## src/rtl/softmax_pkg.sv

```systemverilog
// Shared types and fixed-point constants for the softmax unit.
package softmax_pkg;

    typedef enum logic [2:0] {
        S_IDLE,
        S_MAX,
        S_EXP,
        S_DIV,
        S_DONE
    } state_e;

    // Constants are given scaled by 1e7 and rounded to the target fraction width.
    function automatic int fx_round(input longint val_e7, input int fp);
        return int'((val_e7 * (64'sd1 << fp) + 64'sd5000000) / 64'sd10000000);
    endfunction

    function automatic int log2e_q(input int fp);
        return fx_round(64'sd14426950, fp);
    endfunction

    function automatic int exp2_c1(input int fp);
        return fx_round(64'sd6565000, fp);
    endfunction

    function automatic int exp2_c2(input int fp);
        return fx_round(64'sd3435000, fp);
    endfunction

    function automatic int exp_w(input int fp);
        return fp + 1;
    endfunction

    function automatic int sum_w(input int fp, input int n);
        return fp + 1 + $clog2(n);
    endfunction

endpackage

```

## src/rtl/softmax_exp.sv

```systemverilog
// Combinational exp(d) for d <= 0: exp(d) = 2^(d*log2e), split into integer shift and a
// quadratic approximation of the fractional power.
module softmax_exp
    import softmax_pkg::*;
#(
    parameter int DATA_WIDTH = 16,
    parameter int FIXED_PNT  = 8
) (
    input  logic signed [DATA_WIDTH:0]  d_i,
    output logic        [FIXED_PNT:0]   e_o
);
    localparam int LOG2E = log2e_q(FIXED_PNT);
    localparam int C1    = exp2_c1(FIXED_PNT);
    localparam int C2    = exp2_c2(FIXED_PNT);
    localparam int PW    = DATA_WIDTH + FIXED_PNT + 4;
    localparam int MW    = 2 * FIXED_PNT + 4;

    logic signed [PW-1:0] d_ext, k_log2e, prod, t, n;
    logic        [MW-1:0] f, inner, poly;

    always_comb begin
        d_ext   = $signed({{(PW-DATA_WIDTH-1){d_i[DATA_WIDTH]}}, d_i});
        k_log2e = PW'(LOG2E);
        prod    = d_ext * k_log2e;
        t       = prod >>> FIXED_PNT;
        // floor(t) is -n; the low bits are the fraction f in [0,1)
        n       = -(t >>> FIXED_PNT);
        f       = MW'(t[FIXED_PNT-1:0]);
        inner   = MW'(C1) + ((MW'(C2) * f) >> FIXED_PNT);
        poly    = (MW'(1) << FIXED_PNT) + ((f * inner) >> FIXED_PNT);
        if (n > PW'(FIXED_PNT))
            e_o = '0;
        else
            e_o = (FIXED_PNT+1)'(poly >> n);
    end

endmodule

```

## src/rtl/softmax_unit.sv

```systemverilog
// Sequential fixed-point softmax: max search, exp with running sum, then restoring division
// of each exp term by the sum.
module softmax_unit
    import softmax_pkg::*;
#(
    parameter int VEC_SIZE   = 3,
    parameter int DATA_WIDTH = 16,
    parameter int FIXED_PNT  = 8
) (
    input  logic                                  clk,
    input  logic                                  rst_in,
    input  logic                                  enable,
    input  logic [VEC_SIZE-1:0][DATA_WIDTH-1:0]   vec_in,
    output logic                                  data_ready,
    output logic [VEC_SIZE-1:0][DATA_WIDTH-1:0]   vec_out
);
    localparam int EXP_W = exp_w(FIXED_PNT);
    localparam int SUM_W = sum_w(FIXED_PNT, VEC_SIZE);
    localparam int IDX_W = (VEC_SIZE > 1) ? $clog2(VEC_SIZE) : 1;
    localparam int BIT_W = $clog2(FIXED_PNT + 1);

    state_e                                state_q;
    logic [VEC_SIZE-1:0][DATA_WIDTH-1:0]   x_q;
    logic signed [DATA_WIDTH-1:0]          m_q;
    logic [VEC_SIZE-1:0][EXP_W-1:0]        e_q;
    logic [SUM_W-1:0]                      sum_q;
    logic [SUM_W:0]                        rem_q;
    logic [EXP_W-1:0]                      quo_q;
    logic [IDX_W-1:0]                      idx_q;
    logic [BIT_W-1:0]                      bit_q;
    logic                                  ready_q;
    logic [VEC_SIZE-1:0][DATA_WIDTH-1:0]   out_q;

    logic [DATA_WIDTH-1:0]                 x_sel;
    logic signed [DATA_WIDTH:0]            diff_d;
    logic [EXP_W-1:0]                      e_d;
    logic                                  ge_d, last_d;
    logic [SUM_W:0]                        rem_sub_d, rem_shift_d;
    logic [EXP_W-1:0]                      quo_d;

    always_comb begin
        x_sel       = x_q[idx_q];
        diff_d      = $signed({x_sel[DATA_WIDTH-1], x_sel}) - $signed({m_q[DATA_WIDTH-1], m_q});
        last_d      = (idx_q == IDX_W'(VEC_SIZE - 1));
        ge_d        = (rem_q >= (SUM_W+1)'(sum_q));
        rem_sub_d   = ge_d ? rem_q - (SUM_W+1)'(sum_q) : rem_q;
        rem_shift_d = rem_sub_d << 1;
        quo_d       = (quo_q << 1) | EXP_W'(ge_d);
    end

    softmax_exp #(
        .DATA_WIDTH (DATA_WIDTH),
        .FIXED_PNT  (FIXED_PNT)
    ) u_exp (
        .d_i (diff_d),
        .e_o (e_d)
    );

    always_ff @(posedge clk) begin
        if (rst_in) begin
            state_q <= S_IDLE;
            x_q     <= '0;
            m_q     <= '0;
            e_q     <= '0;
            sum_q   <= '0;
            rem_q   <= '0;
            quo_q   <= '0;
            idx_q   <= '0;
            bit_q   <= '0;
            ready_q <= 1'b0;
            out_q   <= '0;
        end else begin
            case (state_q)
                S_IDLE: if (enable) begin
                    x_q     <= vec_in;
                    m_q     <= {1'b1, {(DATA_WIDTH-1){1'b0}}};
                    sum_q   <= '0;
                    idx_q   <= '0;
                    state_q <= S_MAX;
                end
                S_MAX: begin
                    if ($signed(x_sel) > m_q)
                        m_q <= $signed(x_sel);
                    if (last_d) begin
                        idx_q   <= '0;
                        state_q <= S_EXP;
                    end else begin
                        idx_q <= idx_q + 1'b1;
                    end
                end
                S_EXP: begin
                    e_q[idx_q] <= e_d;
                    sum_q      <= sum_q + SUM_W'(e_d);
                    if (last_d) begin
                        idx_q   <= '0;
                        bit_q   <= '0;
                        rem_q   <= (SUM_W+1)'((VEC_SIZE == 1) ? e_d : e_q[0]);
                        state_q <= S_DIV;
                    end else begin
                        idx_q <= idx_q + 1'b1;
                    end
                end
                S_DIV: begin
                    quo_q <= quo_d;
                    rem_q <= rem_shift_d;
                    bit_q <= bit_q + 1'b1;
                    if (bit_q == BIT_W'(FIXED_PNT)) begin
                        out_q[idx_q] <= DATA_WIDTH'(quo_d);
                        bit_q        <= '0;
                        if (last_d) begin
                            state_q <= S_DONE;
                        end else begin
                            idx_q <= idx_q + 1'b1;
                            rem_q <= (SUM_W+1)'(e_q[idx_q + 1'b1]);
                        end
                    end
                end
                S_DONE: begin
                    // First DONE cycle raises the flag; it then drops on the first low enable.
                    if (!ready_q) begin
                        ready_q <= 1'b1;
                    end else if (!enable) begin
                        ready_q <= 1'b0;
                        state_q <= S_IDLE;
                    end
                end
                default: state_q <= S_IDLE;
            endcase
        end
    end

    assign data_ready = ready_q;
    assign vec_out    = out_q;

endmodule

```

## config.mk

```make
export PLATFORM = ihp-sg13g2
export DESIGN_NAME = softmax_unit
export DESIGN_NICKNAME = d
export VERILOG_FILES = /design/src/rtl/softmax_pkg.sv /design/src/rtl/softmax_exp.sv /design/src/rtl/softmax_unit.sv
export SDC_FILE = /design/constraint.sdc
export NUM_CORES = 1
export LEC_CHECK = 0
export ABC_AREA = 1
export BUFFER_PORTS_ARGS = -buffer_cell sg13g2_buf_2
export CAP_MARGIN = 40
export CORE_MARGIN = 24
export CORE_UTILIZATION = 53
export DETAILED_ROUTE_END_ITERATION = 12
export PLACE_DENSITY = 0.81
export SLEW_MARGIN = 10
export SYNTH_ARGS = -nofsm -noshare
export SYNTH_HDL_FRONTEND = slang
export SYNTH_SLANG_ARGS = --single-unit
```

## constraint.sdc

```tcl
create_clock -name clk -period 7.7 [get_ports clk]
set_input_delay 0.77 -clock clk [delete_from_list [all_inputs] [get_ports clk]]
set_output_delay 0.77 -clock clk [all_outputs]
set_load 0.01 [all_outputs]
```

==> qor.tcl, run 1 <==
set qor(io-pin-count) 100
set qor(syn-mean-instance-area_um2) 11.4
set qor(largest_stage_delay_on_the_critical_path_ns) 0.24
set qor(detail-route-antenna-nets) 0
set qor(root_buffer_cell) {sg13g2_buf_8}
set qor(area_of_the_die_um2) 76500
set qor(synth.distinct_cells) 36
set qor(start_kind) {register}
set qor(cp.arrival_ns) 7.96
set qor(route.detailed.vias_per_inst) 5.80
set qor(flow.area_growth_from_synthesis_pct) 16.1
set qor(initial_core_util_pct) 54.3
set qor(reg2regPathDepth) 83
set qor(remaining_drc_errors) 0
set qor(synth_area_um2) 27700
set qor(drt_first_iter_violations) 1136
set qor(max-cap-violations) 0
set qor(clock_path_buffers) 3
set qor(max_clock_freq_mhz) 130
set qor(source_to_sink_clock_delay_at_the_later_pin_of_the_worst_skew_pair_ns) 0.37
set qor(grt_usage_pct) 9.37
set qor(critPathSlowestCell) {sg13g2_dfrbpq_2}
set qor(worstMarginPinSlew_ns) 0.377
set qor(cts_buffer_count) 49
set qor(cts_sinks) 159
set qor(syn_inst) 2422
set qor(place_area_um2) 28900
set qor(core.rowCount) 59
set qor(critPathKind) {register to register}
set qor(seq_area_frac_synth_pct) 28.1
set qor(crit_fanout) 7
set qor(placeableCoreArea_um2) 51000
set qor(cts-hold-fix-buffers) 0
set qor(route.final.wire_length_mm) 58.3
set qor(detailed_routing_iteration_count_for_the_pre_antenna_repair_pass) 5
set qor(layout_worst_path_cycle_share_pct) 100
set qor(report.final.slew_viol_count) 0
set qor(hold-path-endpoint) {e_q[19]}
set qor(globalRoute.busiestLayer) {Metal2}
set qor(gp_congestion) 0.520
set qor(route.vias.total) 16600
set qor(timing.final.setup_violations) 2
set qor(startpoint) {idx_q[1]}
set qor(global_routing_metal4_resource_utilization_pct) 0.549
set qor(wl_per_cell_um) 20.3
set qor(worst_r2r_endpoint) {sum_q[8]}
set qor(regToRegStartpoint) {idx_q[1]}
set qor(cts_max_level) 5
set qor(metal2Wirelength_mm) 31.0
set qor(number_of_placed_cells_counting_well_taps) 2640
set qor(metal4_wirelength_mm) 3.97
set qor(yosysWarningCount) 1
set qor(critical_path_required_ns) 7.94
set qor(global_route.usage.metal3_pct) 13.8
set qor(maxSlewHeadroom_pct) 85.0
set qor(worstHoldStart) {e_q[19]}
set qor(reg2reg_setup_slack_ns) -0.02
set qor(ant_cells) 0
set qor(grt_pass1_wl_mm) 89.9
set qor(final_net_count) 2919
set qor(gr-usage-metal2_pct) 24.3
set qor(drv_fanout) 1
set qor(crit_path_end_kind) {register}
set qor(min-delay-path-class) {register to register}
set qor(failing_checks) {max-fanout violations, negative setup slack}
set qor(number_of_register_bits_inferred_by_synthesis) 159
set qor(die_width_um) 277
set qor(period_minus_slack_ns) 7.72
set qor(tritoncts) {built}
set qor(die_y_um) 277
set qor(tap-cell-count) 0
set qor(final_cells) 2867
set qor(result_of_the_run) {finished with violations}
set qor(clkTransAtPathRegs_ns) 0.03
set qor(finalWorstSetupSlack_ns) -0.0210
set qor(portBuffers) 78
set qor(rsz0062_at_grt) {yes}
set qor(globalRoute.totalOverflow) 0
set qor(maximum_number_of_pins_on_one_net_before_global_route_repair) 17
set qor(report.final.hold_viol_count) 0
set qor(first_global_vias) 15000
set qor(cpMostUsedCell) {sg13g2_nand2_2}
set qor(timing.hold.ws_ns) 0.293
set qor(design_area_um2) 32100
set qor(initial_antenna_violation_count) 0
set qor(drive_gt1_share_pct) 14.0
set qor(route.metal3.wl_mm) 23.3
set qor(fin_clk_skew_ns) 0.00985
set qor(place_hpwl_mm) 44.4
set qor(worst_hold_path.num_cells) 2
## kinds of logic after synthesis
kind of cell              Yosys count  synth area share (%)
and+or+nand+nor                  1165                  35.5
buffers and inverters             484                  12.7
AOI/OAI and AO/OA                 466                  16.0
DFF                               159                  28.1
xor gates and xnor gates          146                  7.65
other                               2                0.0524
## area by class of cell
type                       count  area [um2]
timing repair buffer         371        3020
tie                          180        1310
clock buffer                  49        1500
sequential                   159        7790
fill                        2737       18800
multi-input combinational   1777       16600
inverter                     330        1910
clock inverter                 1        5.44
## Yosys cell counts, drive strengths merged
library cell | n | area [um2]
o21ai | 176 | 1600
nor3 | 11 | 99.8
a221oi | 21 | 305
and3 | 2 | 25.4
xor2 | 40 | 581
nand2b | 74 | 693
a22oi | 11 | 119
dfrbpq | 159 | 7790
tielo | 1 | 7.26
dlygate4sd2 | 2 | 29.0
or2 | 4 | 36.3
a21oi | 249 | 2300
nor4 | 3 | 32.7
inv | 330 | 1890
nand3b | 19 | 241
nor2 | 191 | 1430
nand2 | 549 | 4400
nand4 | 10 | 109
buf | 152 | 1600
nand3 | 254 | 2300
a21o | 9 | 114
tiehi | 1 | 7.26
nor2b | 33 | 310
xnor2 | 106 | 1540
and2 | 15 | 136
## state kept, by name, indices dropped and copies added, names as in the netlist
register / count
x_q: 48
e_q: 27
sum_q: 11
bit_q: 4
m_q: 16
quo_q: 8
rem_q: 12
idx_q: 2
state_q: 3
data_ready: 1
vec_out: 27
## worst max-delay path, delay by kind of cell, from the launching register on
kind	cells	cell delay, ns
AND/OR/NAND/NOR	63	5.43
buffers and inverters	13	1.14
AO/OA/AOI/OAI	5	0.55
XOR/XNOR	2	0.28
flip-flops	1	0.24
## placed cells by master, fill, tap and decap left out, types with 10 or more instances in the layout
master	Yosys	final
sg13g2_a21oi_1	242	232
sg13g2_a21oi_2	7	17
sg13g2_a221oi_1	21	21
sg13g2_a22oi_1	11	11
sg13g2_and2_1	15	15
sg13g2_buf_1	89	249
sg13g2_buf_16	0	16
sg13g2_buf_2	21	109
sg13g2_buf_8	17	37
sg13g2_dfrbpq_1	159	157
sg13g2_inv_1	309	300
sg13g2_inv_2	15	24
sg13g2_nand2_1	435	404
sg13g2_nand2_2	114	145
sg13g2_nand2b_1	70	67
sg13g2_nand3_1	254	254
sg13g2_nand3b_1	19	19
sg13g2_nand4_1	10	10
sg13g2_nor2_1	178	166
sg13g2_nor2_2	13	25
sg13g2_nor2b_1	30	30
sg13g2_nor3_1	11	11
sg13g2_o21ai_1	176	176
sg13g2_tiehi	1	159
sg13g2_tielo	1	21
sg13g2_xnor2_1	106	106
sg13g2_xor2_1	40	40
## per-layer routing
layer | vias up | part of all wire, %
Metal1 | 8555 | -
Metal2 | 7396 | 53
Metal3 | 683 | 40
Metal4 | 0 | 6.8
Metal5 | - | 0
## per-stage QoR
step	util [%]	setup WS [ns]	setup TNS, ns
after floorplan	-	1.11	0
after global placement	56.7	0.00922	0
after detailed placement	56.7	-0.335	-1.41
after CTS	60.2	0.00145	0
after global routing	63.1	-0.715	-4.87
final	63.1	-0.0210	-0.0392
## worst max path at each step
stage / to / slack [ns] / depth (start not counted)
2_1_floorplan: sum_q[10] / 1.11 / 94
3_3_place_gp: sum_q[10] / 0.009 / 76
3_5_place_dp: sum_q[8] / -0.33 / 76
4_1_cts: sum_q[8] / 0.001 / 83
5_1_grt: sum_q[8] / -0.71 / 84
6_report: sum_q[8] / -0.02 / 83
## repair_timing
action	CTS	global route
setup buffers	25	152
pin swaps	15	121
setup endpoints to repair	7	34
endpoints found under the hold margin	0	0
gates resized for setup	5	89
Power of run 1 is left out: the tool's default activity adds up to more than one toggle a clock period on the data nets, which glitch-free logic cannot reach.
==> inputs of run 2 (changes only) <==
--- a/config.mk
+++ b/config.mk
@@ -5,13 +5,12 @@
 export SDC_FILE = /design/constraint.sdc
 export NUM_CORES = 1
 export LEC_CHECK = 0
-export ABC_AREA = 1
 export BUFFER_PORTS_ARGS = -buffer_cell sg13g2_buf_2
 export CAP_MARGIN = 40
 export CORE_MARGIN = 24
 export CORE_UTILIZATION = 53
 export DETAILED_ROUTE_END_ITERATION = 12
-export PLACE_DENSITY = 0.81
+export PLACE_DENSITY = 0.8
 export SLEW_MARGIN = 10
 export SYNTH_ARGS = -nofsm -noshare
 export SYNTH_HDL_FRONTEND = slang
==> run 2 against run 1 <==
The flow still finishes with violations (max-fanout violations, negative setup slack). Register-to-register slack worse by 0.69 ns. Worst setup slack worse by 0.69 ns. Clock skew is 0.0079 ns higher. Clock-buffer cell count stayed put. Highest routed layer is now Metal5. Fmax is 8.2% lower. Non-clock buffer count is 707 higher. Global-route usage is 2.5 points higher. Critical path type unchanged. Sequential share of layout area is 6.8 points lower. Core utilization is 3.1 points higher.
==> qor.tcl, run 2 <==
set qor(route.final.wire_length_mm) 93.5
set qor(cts_max_level) 5
set qor(timing.hold.ws_ns) 0.297
set qor(number_of_register_bits_inferred_by_synthesis) 159
set qor(synth_area_um2) 36500
set qor(drv_fanout) 1
set qor(globalRoute.totalOverflow) 0
set qor(ant_cells) 0
set qor(min-delay-path-class) {register to register}
set qor(syn_inst) 3103
set qor(clkTransAtPathRegs_ns) 0.03
set qor(cpMostUsedCell) {sg13g2_o21ai_1}
set qor(root_buffer_cell) {sg13g2_buf_8}
set qor(crit_path_end_kind) {register}
set qor(gp_congestion) 0.558
set qor(first_global_vias) 23400
set qor(fin_clk_skew_ns) 0.0178
set qor(max-cap-violations) 0
set qor(place_hpwl_mm) 70.7
set qor(cts-hold-fix-buffers) 0
set qor(synth.distinct_cells) 46
set qor(die_width_um) 310
set qor(sequential_cell_area_um2) 7790
set qor(hold-path-endpoint) {x_q[18]}
set qor(critPathKind) {register to register}
set qor(clock_path_buffers) 3
set qor(route.detailed.vias_per_inst) 6.44
set qor(layout_commonest_cell) {sg13g2_buf_1}
set qor(mostFrequentLayoutCells) {sg13g2_buf_1 (828), sg13g2_nand2_1 (434), sg13g2_a21oi_1 (308), sg13g2_nor2_1 (285), sg13g2_o21ai_1 (223)}
set qor(period_minus_slack_ns) 8.41
set qor(max_clock_freq_mhz) 119
set qor(worstHoldStart) {x_q[18]}
set qor(route.vias.total) 25700
set qor(multi_input_comb_area_um2) 24800
set qor(reg2reg_setup_slack_ns) -0.71
set qor(route.metal3.wl_mm) 36.6
set qor(tritoncts) {built}
set qor(wl_per_cell_um) 23.5
set qor(syn-mean-instance-area_um2) 11.8
set qor(largest_stage_delay_on_the_critical_path_ns) 0.32
set qor(yosys-top-cells-count) {sg13g2_nand2_1 (446), sg13g2_a21oi_1 (337), sg13g2_nor2_1 (298), sg13g2_buf_1 (274), sg13g2_o21ai_1 (223)}
set qor(final_net_count) 4035
set qor(yosysTopAreaCellShare_pct) 21.4
set qor(synthFlopType) {sg13g2_dfrbpq_1}
set qor(initial_antenna_violation_count) 0
set qor(result_of_the_run) {finished with violations}
set qor(synth-simple-area-share_pct) 32.8
set qor(reg2regPathDepth) 62
set qor(report.final.hold_viol_count) 0
set qor(metal4_wirelength_mm) 9.77
set qor(start_kind) {register}
set qor(detailed_routing_iteration_count_for_the_pre_antenna_repair_pass) 5
set qor(drt_first_iter_violations) 2233
set qor(critical_path_required_ns) 7.94
set qor(grt_usage_pct) 11.8
set qor(initial_core_util_pct) 54.2
set qor(critPathSlowestCell) {sg13g2_a221oi_1}
set qor(portBuffers) 78
set qor(failing_checks) {max-fanout violations, negative setup slack}
set qor(maximum_number_of_pins_on_one_net_before_global_route_repair) 17
set qor(worst_r2r_endpoint) {sum_q[8]}
set qor(die_y_um) 310
set qor(core.rowCount) 68
set qor(synth-compound-area-share_pct) 22.7
set qor(yosysWarningCount) 1
set qor(drive_gt1_share_pct) 11.5
set qor(synth.most_common_cell) {sg13g2_nand2_1}
set qor(area_of_the_die_um2) 96300
set qor(postLayoutCoreUtil_pct) 66.2
set qor(worst_hold_path.num_cells) 2
set qor(metal2Wirelength_mm) 46.9
set qor(layout_worst_path_cycle_share_pct) 109
set qor(source_to_sink_clock_delay_at_the_later_pin_of_the_worst_skew_pair_ns) 0.38
set qor(grt_pass1_wl_mm) 145
set qor(remaining_drc_errors) 0
set qor(finalWorstSetupSlack_ns) -0.708
set qor(tap-cell-count) 0
set qor(yosys.area.top_type) {sg13g2_dfrbpq_1}
set qor(cts_buffer_count) 49
set qor(synth_mux_area_share_pct) 3.25
set qor(timing.final.setup_violations) 9
set qor(synth_top_cells_by_area) {sg13g2_dfrbpq_1 (21%), sg13g2_nand2_1 (8.9%), sg13g2_a21oi_1 (8.4%)}
set qor(placement.setup.worst_slack_ns) -0.462
set qor(worstMarginPinSlew_ns) 1.14
set qor(synth_comb_area_leader) {simple AND/OR/NAND/NOR gates}
set qor(seq_area_frac_synth_pct) 21.4
set qor(rsz0062_at_grt) {yes}
set qor(num-fill-cells) 3430
set qor(io-pin-count) 100
set qor(cp.arrival_ns) 8.65
set qor(register_name_with_the_most_flops) {x_q}
set qor(regToRegStartpoint) {idx_q[1]}
set qor(detail-route-antenna-nets) 0
set qor(placeableCoreArea_um2) 67400
set qor(largest_register_ffs) 48
set qor(maxSlewHeadroom_pct) 54.4
set qor(cts_sinks) 159
set qor(crit_fanout) 8
set qor(report.final.slew_viol_count) 0
set qor(flow.area_growth_from_synthesis_pct) 22.2
set qor(synthXorXnorAreaFrac_pct) 8.04
run 2: worst max-delay path by stage:
stage,slack [ns],endpoint,start,cells after the start
after global placement,0.008,sum_q[8],idx_q[0],56
after floorplan,0.0009,sum_q[8],idx_q[1],64
final,-0.71,sum_q[8],idx_q[1],62
after global routing,-1.22,sum_q[8],idx_q[1],63
after CTS,-0.09,sum_q[8],idx_q[1],58
after detailed placement,-0.46,sum_q[8],idx_q[0],59
run 2: cell type report:
class	instances	area share, %
Multi-Input combinational cell	2448	55.6
Timing Repair Buffer	1078	19.7
Sequential cell	159	17.5
Clock buffer	49	3.37
Tie cell	180	2.93
Inverter	68	0.867
Clock inverter	1	0.0122
run 2: worst max-delay path: cells and delay by family (launching register included):
family / cells / cell delay [ns]
AOI/OAI and AO/OA: 27 / 3.39
and+or+nand+nor: 14 / 1.99
buffers and inverters: 15 / 1.79
xor gates and xnor gates: 4 / 0.55
muxes: 2 / 0.35
DFF: 1 / 0.20
run 2: metal layers:
layer,GRT usage [%],vias up,share of wire (%)
Metal2,31.2,11600,50
Metal1,-,12300,-
Metal3,16.6,1703,39
Metal4,1.17,40,10
Metal5,0,-,0.29
run 2: repair_timing:
action                     in CTS  in global routing
cloned                          0                  0
resized for setup              85                 86
pin swaps                     118                178
setup endpoints to repair       7                 31
setup buffers                 164                114
run 2: kinds of logic (layout without fill, tap and decap cells):
kind of cell           Yosys count  after routing
AO/OA/AOI/OAI                  805            805
AND/OR/NAND/NOR               1377           1377
flip-flops                     159            159
other                            2            180
XOR/XNOR                       202            202
multiplexers                    64             64
buffers and inverters          494           1196
run 2: per-stage QoR:
step                cells  area [um2]  setup TNS (ns)
detailed placement   3671       40300           -1.82
CTS                  3884       43400          -0.330
global placement     3671       40300               0
finish               3983       44600           -4.50
floorplan            3281       37800               0
global route         3983       44600          -10.54
Power of run 2 is left out for the same reason.
==> inputs of run 3 (changes only) <==
--- a/config.mk
+++ b/config.mk
@@ -15,3 +15,4 @@
 export SYNTH_ARGS = -nofsm -noshare
 export SYNTH_HDL_FRONTEND = slang
 export SYNTH_SLANG_ARGS = --single-unit
+export TNS_END_PERCENT = 10
==> constraint.sdc (replaced) <==
create_clock -name clk -period 7.7 [get_ports clk]
set_input_delay 0.385 -clock clk [delete_from_list [all_inputs] [get_ports clk]]
set_output_delay 0.385 -clock clk [all_outputs]
set_load 0.01 [all_outputs]
==> run 3 against run 2 <==
The flow still finishes with violations (max-fanout violations, negative setup slack). Critical path type unchanged. Clock skew is 0.0083 ns lower. Clock-buffer cell count did not move. Design area is 1.8% lower. Wire length is 2.6% lower.
==> qor.tcl, run 3 (synthesis results as in run 2) <==
set qor(num-fill-cells) 3451
set qor(cts_max_level) 5
set qor(critPathKind) {register to register}
set qor(initial_core_util_pct) 54.2
set qor(min-delay-path-class) {primary input to register}
set qor(postLayoutCoreUtil_pct) 64.9
set qor(critical-path-top-delay-family) {compound AO/OA/AOI/OAI gates}
set qor(layout_commonest_cell) {sg13g2_buf_1}
set qor(layout_worst_path_cycle_share_pct) 107
set qor(cts-hold-fix-buffers) 0
set qor(first_global_vias) 22800
set qor(core.rowCount) 68
set qor(route.vias.total) 25100
set qor(reg2regPathDepth) 62
set qor(initial_antenna_violation_count) 0
set qor(finalWorstSetupSlack_ns) -0.555
set qor(largest_stage_delay_on_the_critical_path_ns) 0.24
set qor(placement.setup.worst_slack_ns) -0.532
set qor(final_net_count) 3957
set qor(drt_first_iter_violations) 2168
set qor(wl_per_cell_um) 23.3
set qor(grt_usage_pct) 11.5
set qor(drv_fanout) 1
set qor(gp_congestion) 0.548
set qor(remaining_drc_errors) 0
set qor(portBuffers) 78
set qor(globalRoute.totalOverflow) 0
set qor(tritoncts) {built}
set qor(max-cap-violations) 0
set qor(cts_buffer_count) 49
set qor(clkTransAtPathRegs_ns) 0.03
set qor(failing_checks) {max-fanout violations, negative setup slack}
set qor(hold-path-endpoint) {e_q[26]}
set qor(rsz0062_at_grt) {yes}
set qor(placeableCoreArea_um2) 67400
set qor(register_name_with_the_most_flops) {x_q}
set qor(tap-cell-count) 0
set qor(worst_hold_path.num_cells) 2
set qor(mostFrequentLayoutCells) {sg13g2_buf_1 (755), sg13g2_nand2_1 (441), sg13g2_a21oi_1 (324), sg13g2_nor2_1 (293), sg13g2_o21ai_1 (223)}
set qor(source_to_sink_clock_delay_at_the_later_pin_of_the_worst_skew_pair_ns) 0.37
set qor(area_of_the_die_um2) 96300
set qor(totalNegativeSetupSlack_ns) -2.61
set qor(ant_cells) 0
set qor(cp.arrival_ns) 8.49
set qor(route.final.wire_length_mm) 91.1
set qor(maximum_number_of_pins_on_one_net_before_global_route_repair) 17
set qor(result_of_the_run) {finished with violations}
set qor(drive_gt1_share_pct) 10.7
set qor(place_hpwl_mm) 71.5
set qor(timing.final.setup_violations) 7
set qor(die_width_um) 310
set qor(flow.area_growth_from_synthesis_pct) 19.9
set qor(largest_register_ffs) 48
set qor(io-pin-count) 100
set qor(report.final.hold_viol_count) 0
set qor(detailed_routing_iteration_count_for_the_pre_antenna_repair_pass) 5
set qor(critical_path_required_ns) 7.94
set qor(route.detailed.vias_per_inst) 6.44
set qor(critPathSlowestCell) {sg13g2_or4_1}
set qor(grt_pass1_wl_mm) 142
set qor(root_buffer_cell) {sg13g2_buf_8}
set qor(clock_path_buffers) 3
set qor(crit_path_end_kind) {register}
set qor(worstMarginPinSlew_ns) 0.661
set qor(report.final.slew_viol_count) 0
set qor(max_clock_freq_mhz) 121
set qor(cp.buffers_inverters) 17
set qor(regToRegStartpoint) {idx_q[1]}
set qor(detail-route-antenna-nets) 0
set qor(cpMostUsedCell) {sg13g2_o21ai_1}
set qor(cts_sinks) 159
set qor(start_kind) {register}
set qor(die_y_um) 310
set qor(fin_clk_skew_ns) 0.00949
set qor(worst_r2r_endpoint) {sum_q[8]}
set qor(crit_fanout) 6
set qor(reg2reg_setup_slack_ns) -0.55
set qor(period_minus_slack_ns) 8.25
set qor(maxSlewHeadroom_pct) 73.6
set qor(worstHoldStart) {rst_in}
[run 3: cell count changes in the layout (fill, tap and decap cells not counted), sizes merged]
| cell | previous run | this run |
|---|---|---|
| buf | 1127 | 1049 |
[run 3: worst register-to-register path: cells and delay by family (launching register included)]
kind / cells / stage delay, ns
AOI/OAI and AO/OA: 24 / 3.14
and+or+nand+nor: 12 / 1.57
xor gates and xnor gates: 7 / 1.00
muxes: 2 / 0.38
buffers and inverters: 17 / 1.83
DFF: 1 / 0.21
[run 3: worst max path at each step]
stage | startpoint | end | cells after the start
floorplan | idx_q[1] | sum_q[8] | 64
finish | idx_q[1] | sum_q[8] | 62
global route | idx_q[1] | sum_q[8] | 65
detailed placement | idx_q[0] | sum_q[8] | 55
CTS | idx_q[1] | sum_q[8] | 60
global placement | idx_q[0] | sum_q[8] | 55
[run 3: per-layer routing]
| layer | up-vias | GRT usage, % | wire length (um) |
|---|---|---|---|
| Metal3 | 1551 | 16.6 | 36300 |
| Metal5 | - | 0 | 201 |
| Metal1 | 12100 | - | - |
| Metal2 | 11400 | 30.4 | 46200 |
| Metal4 | 25 | 0.695 | 8360 |
[run 3: repair_timing]
| action | CTS | global route |
|---|---|---|
| resized for setup | 57 | 66 |
| hold endpoints to repair | 0 | 0 |
| setup endpoints to repair | 7 | 23 |
| setup buffers | 74 | 90 |
| pin swaps | 97 | 134 |
[run 3: final cells by class]
type	count	area (um2)	share of cell area [%]
multi-input combinational	2448	24600	56.3
timing repair buffer	1000	8140	18.6
sequential	159	7790	17.8
clock buffer	49	1500	3.44
tie	180	1310	2.99
inverter	68	379	0.867
clock inverter	1	5.44	0.0124
[run 3: stage by stage]
step	cell area, um2	cells	hold slack [ns]
finish	43800	3905	0.186
global route	43800	3905	0.146
CTS	42700	3816	0.153
detailed placement	40400	3692	0.290
global placement	40400	3692	0.286
floorplan	37800	3281	0.276
Power of run 3 is left out for the same reason.
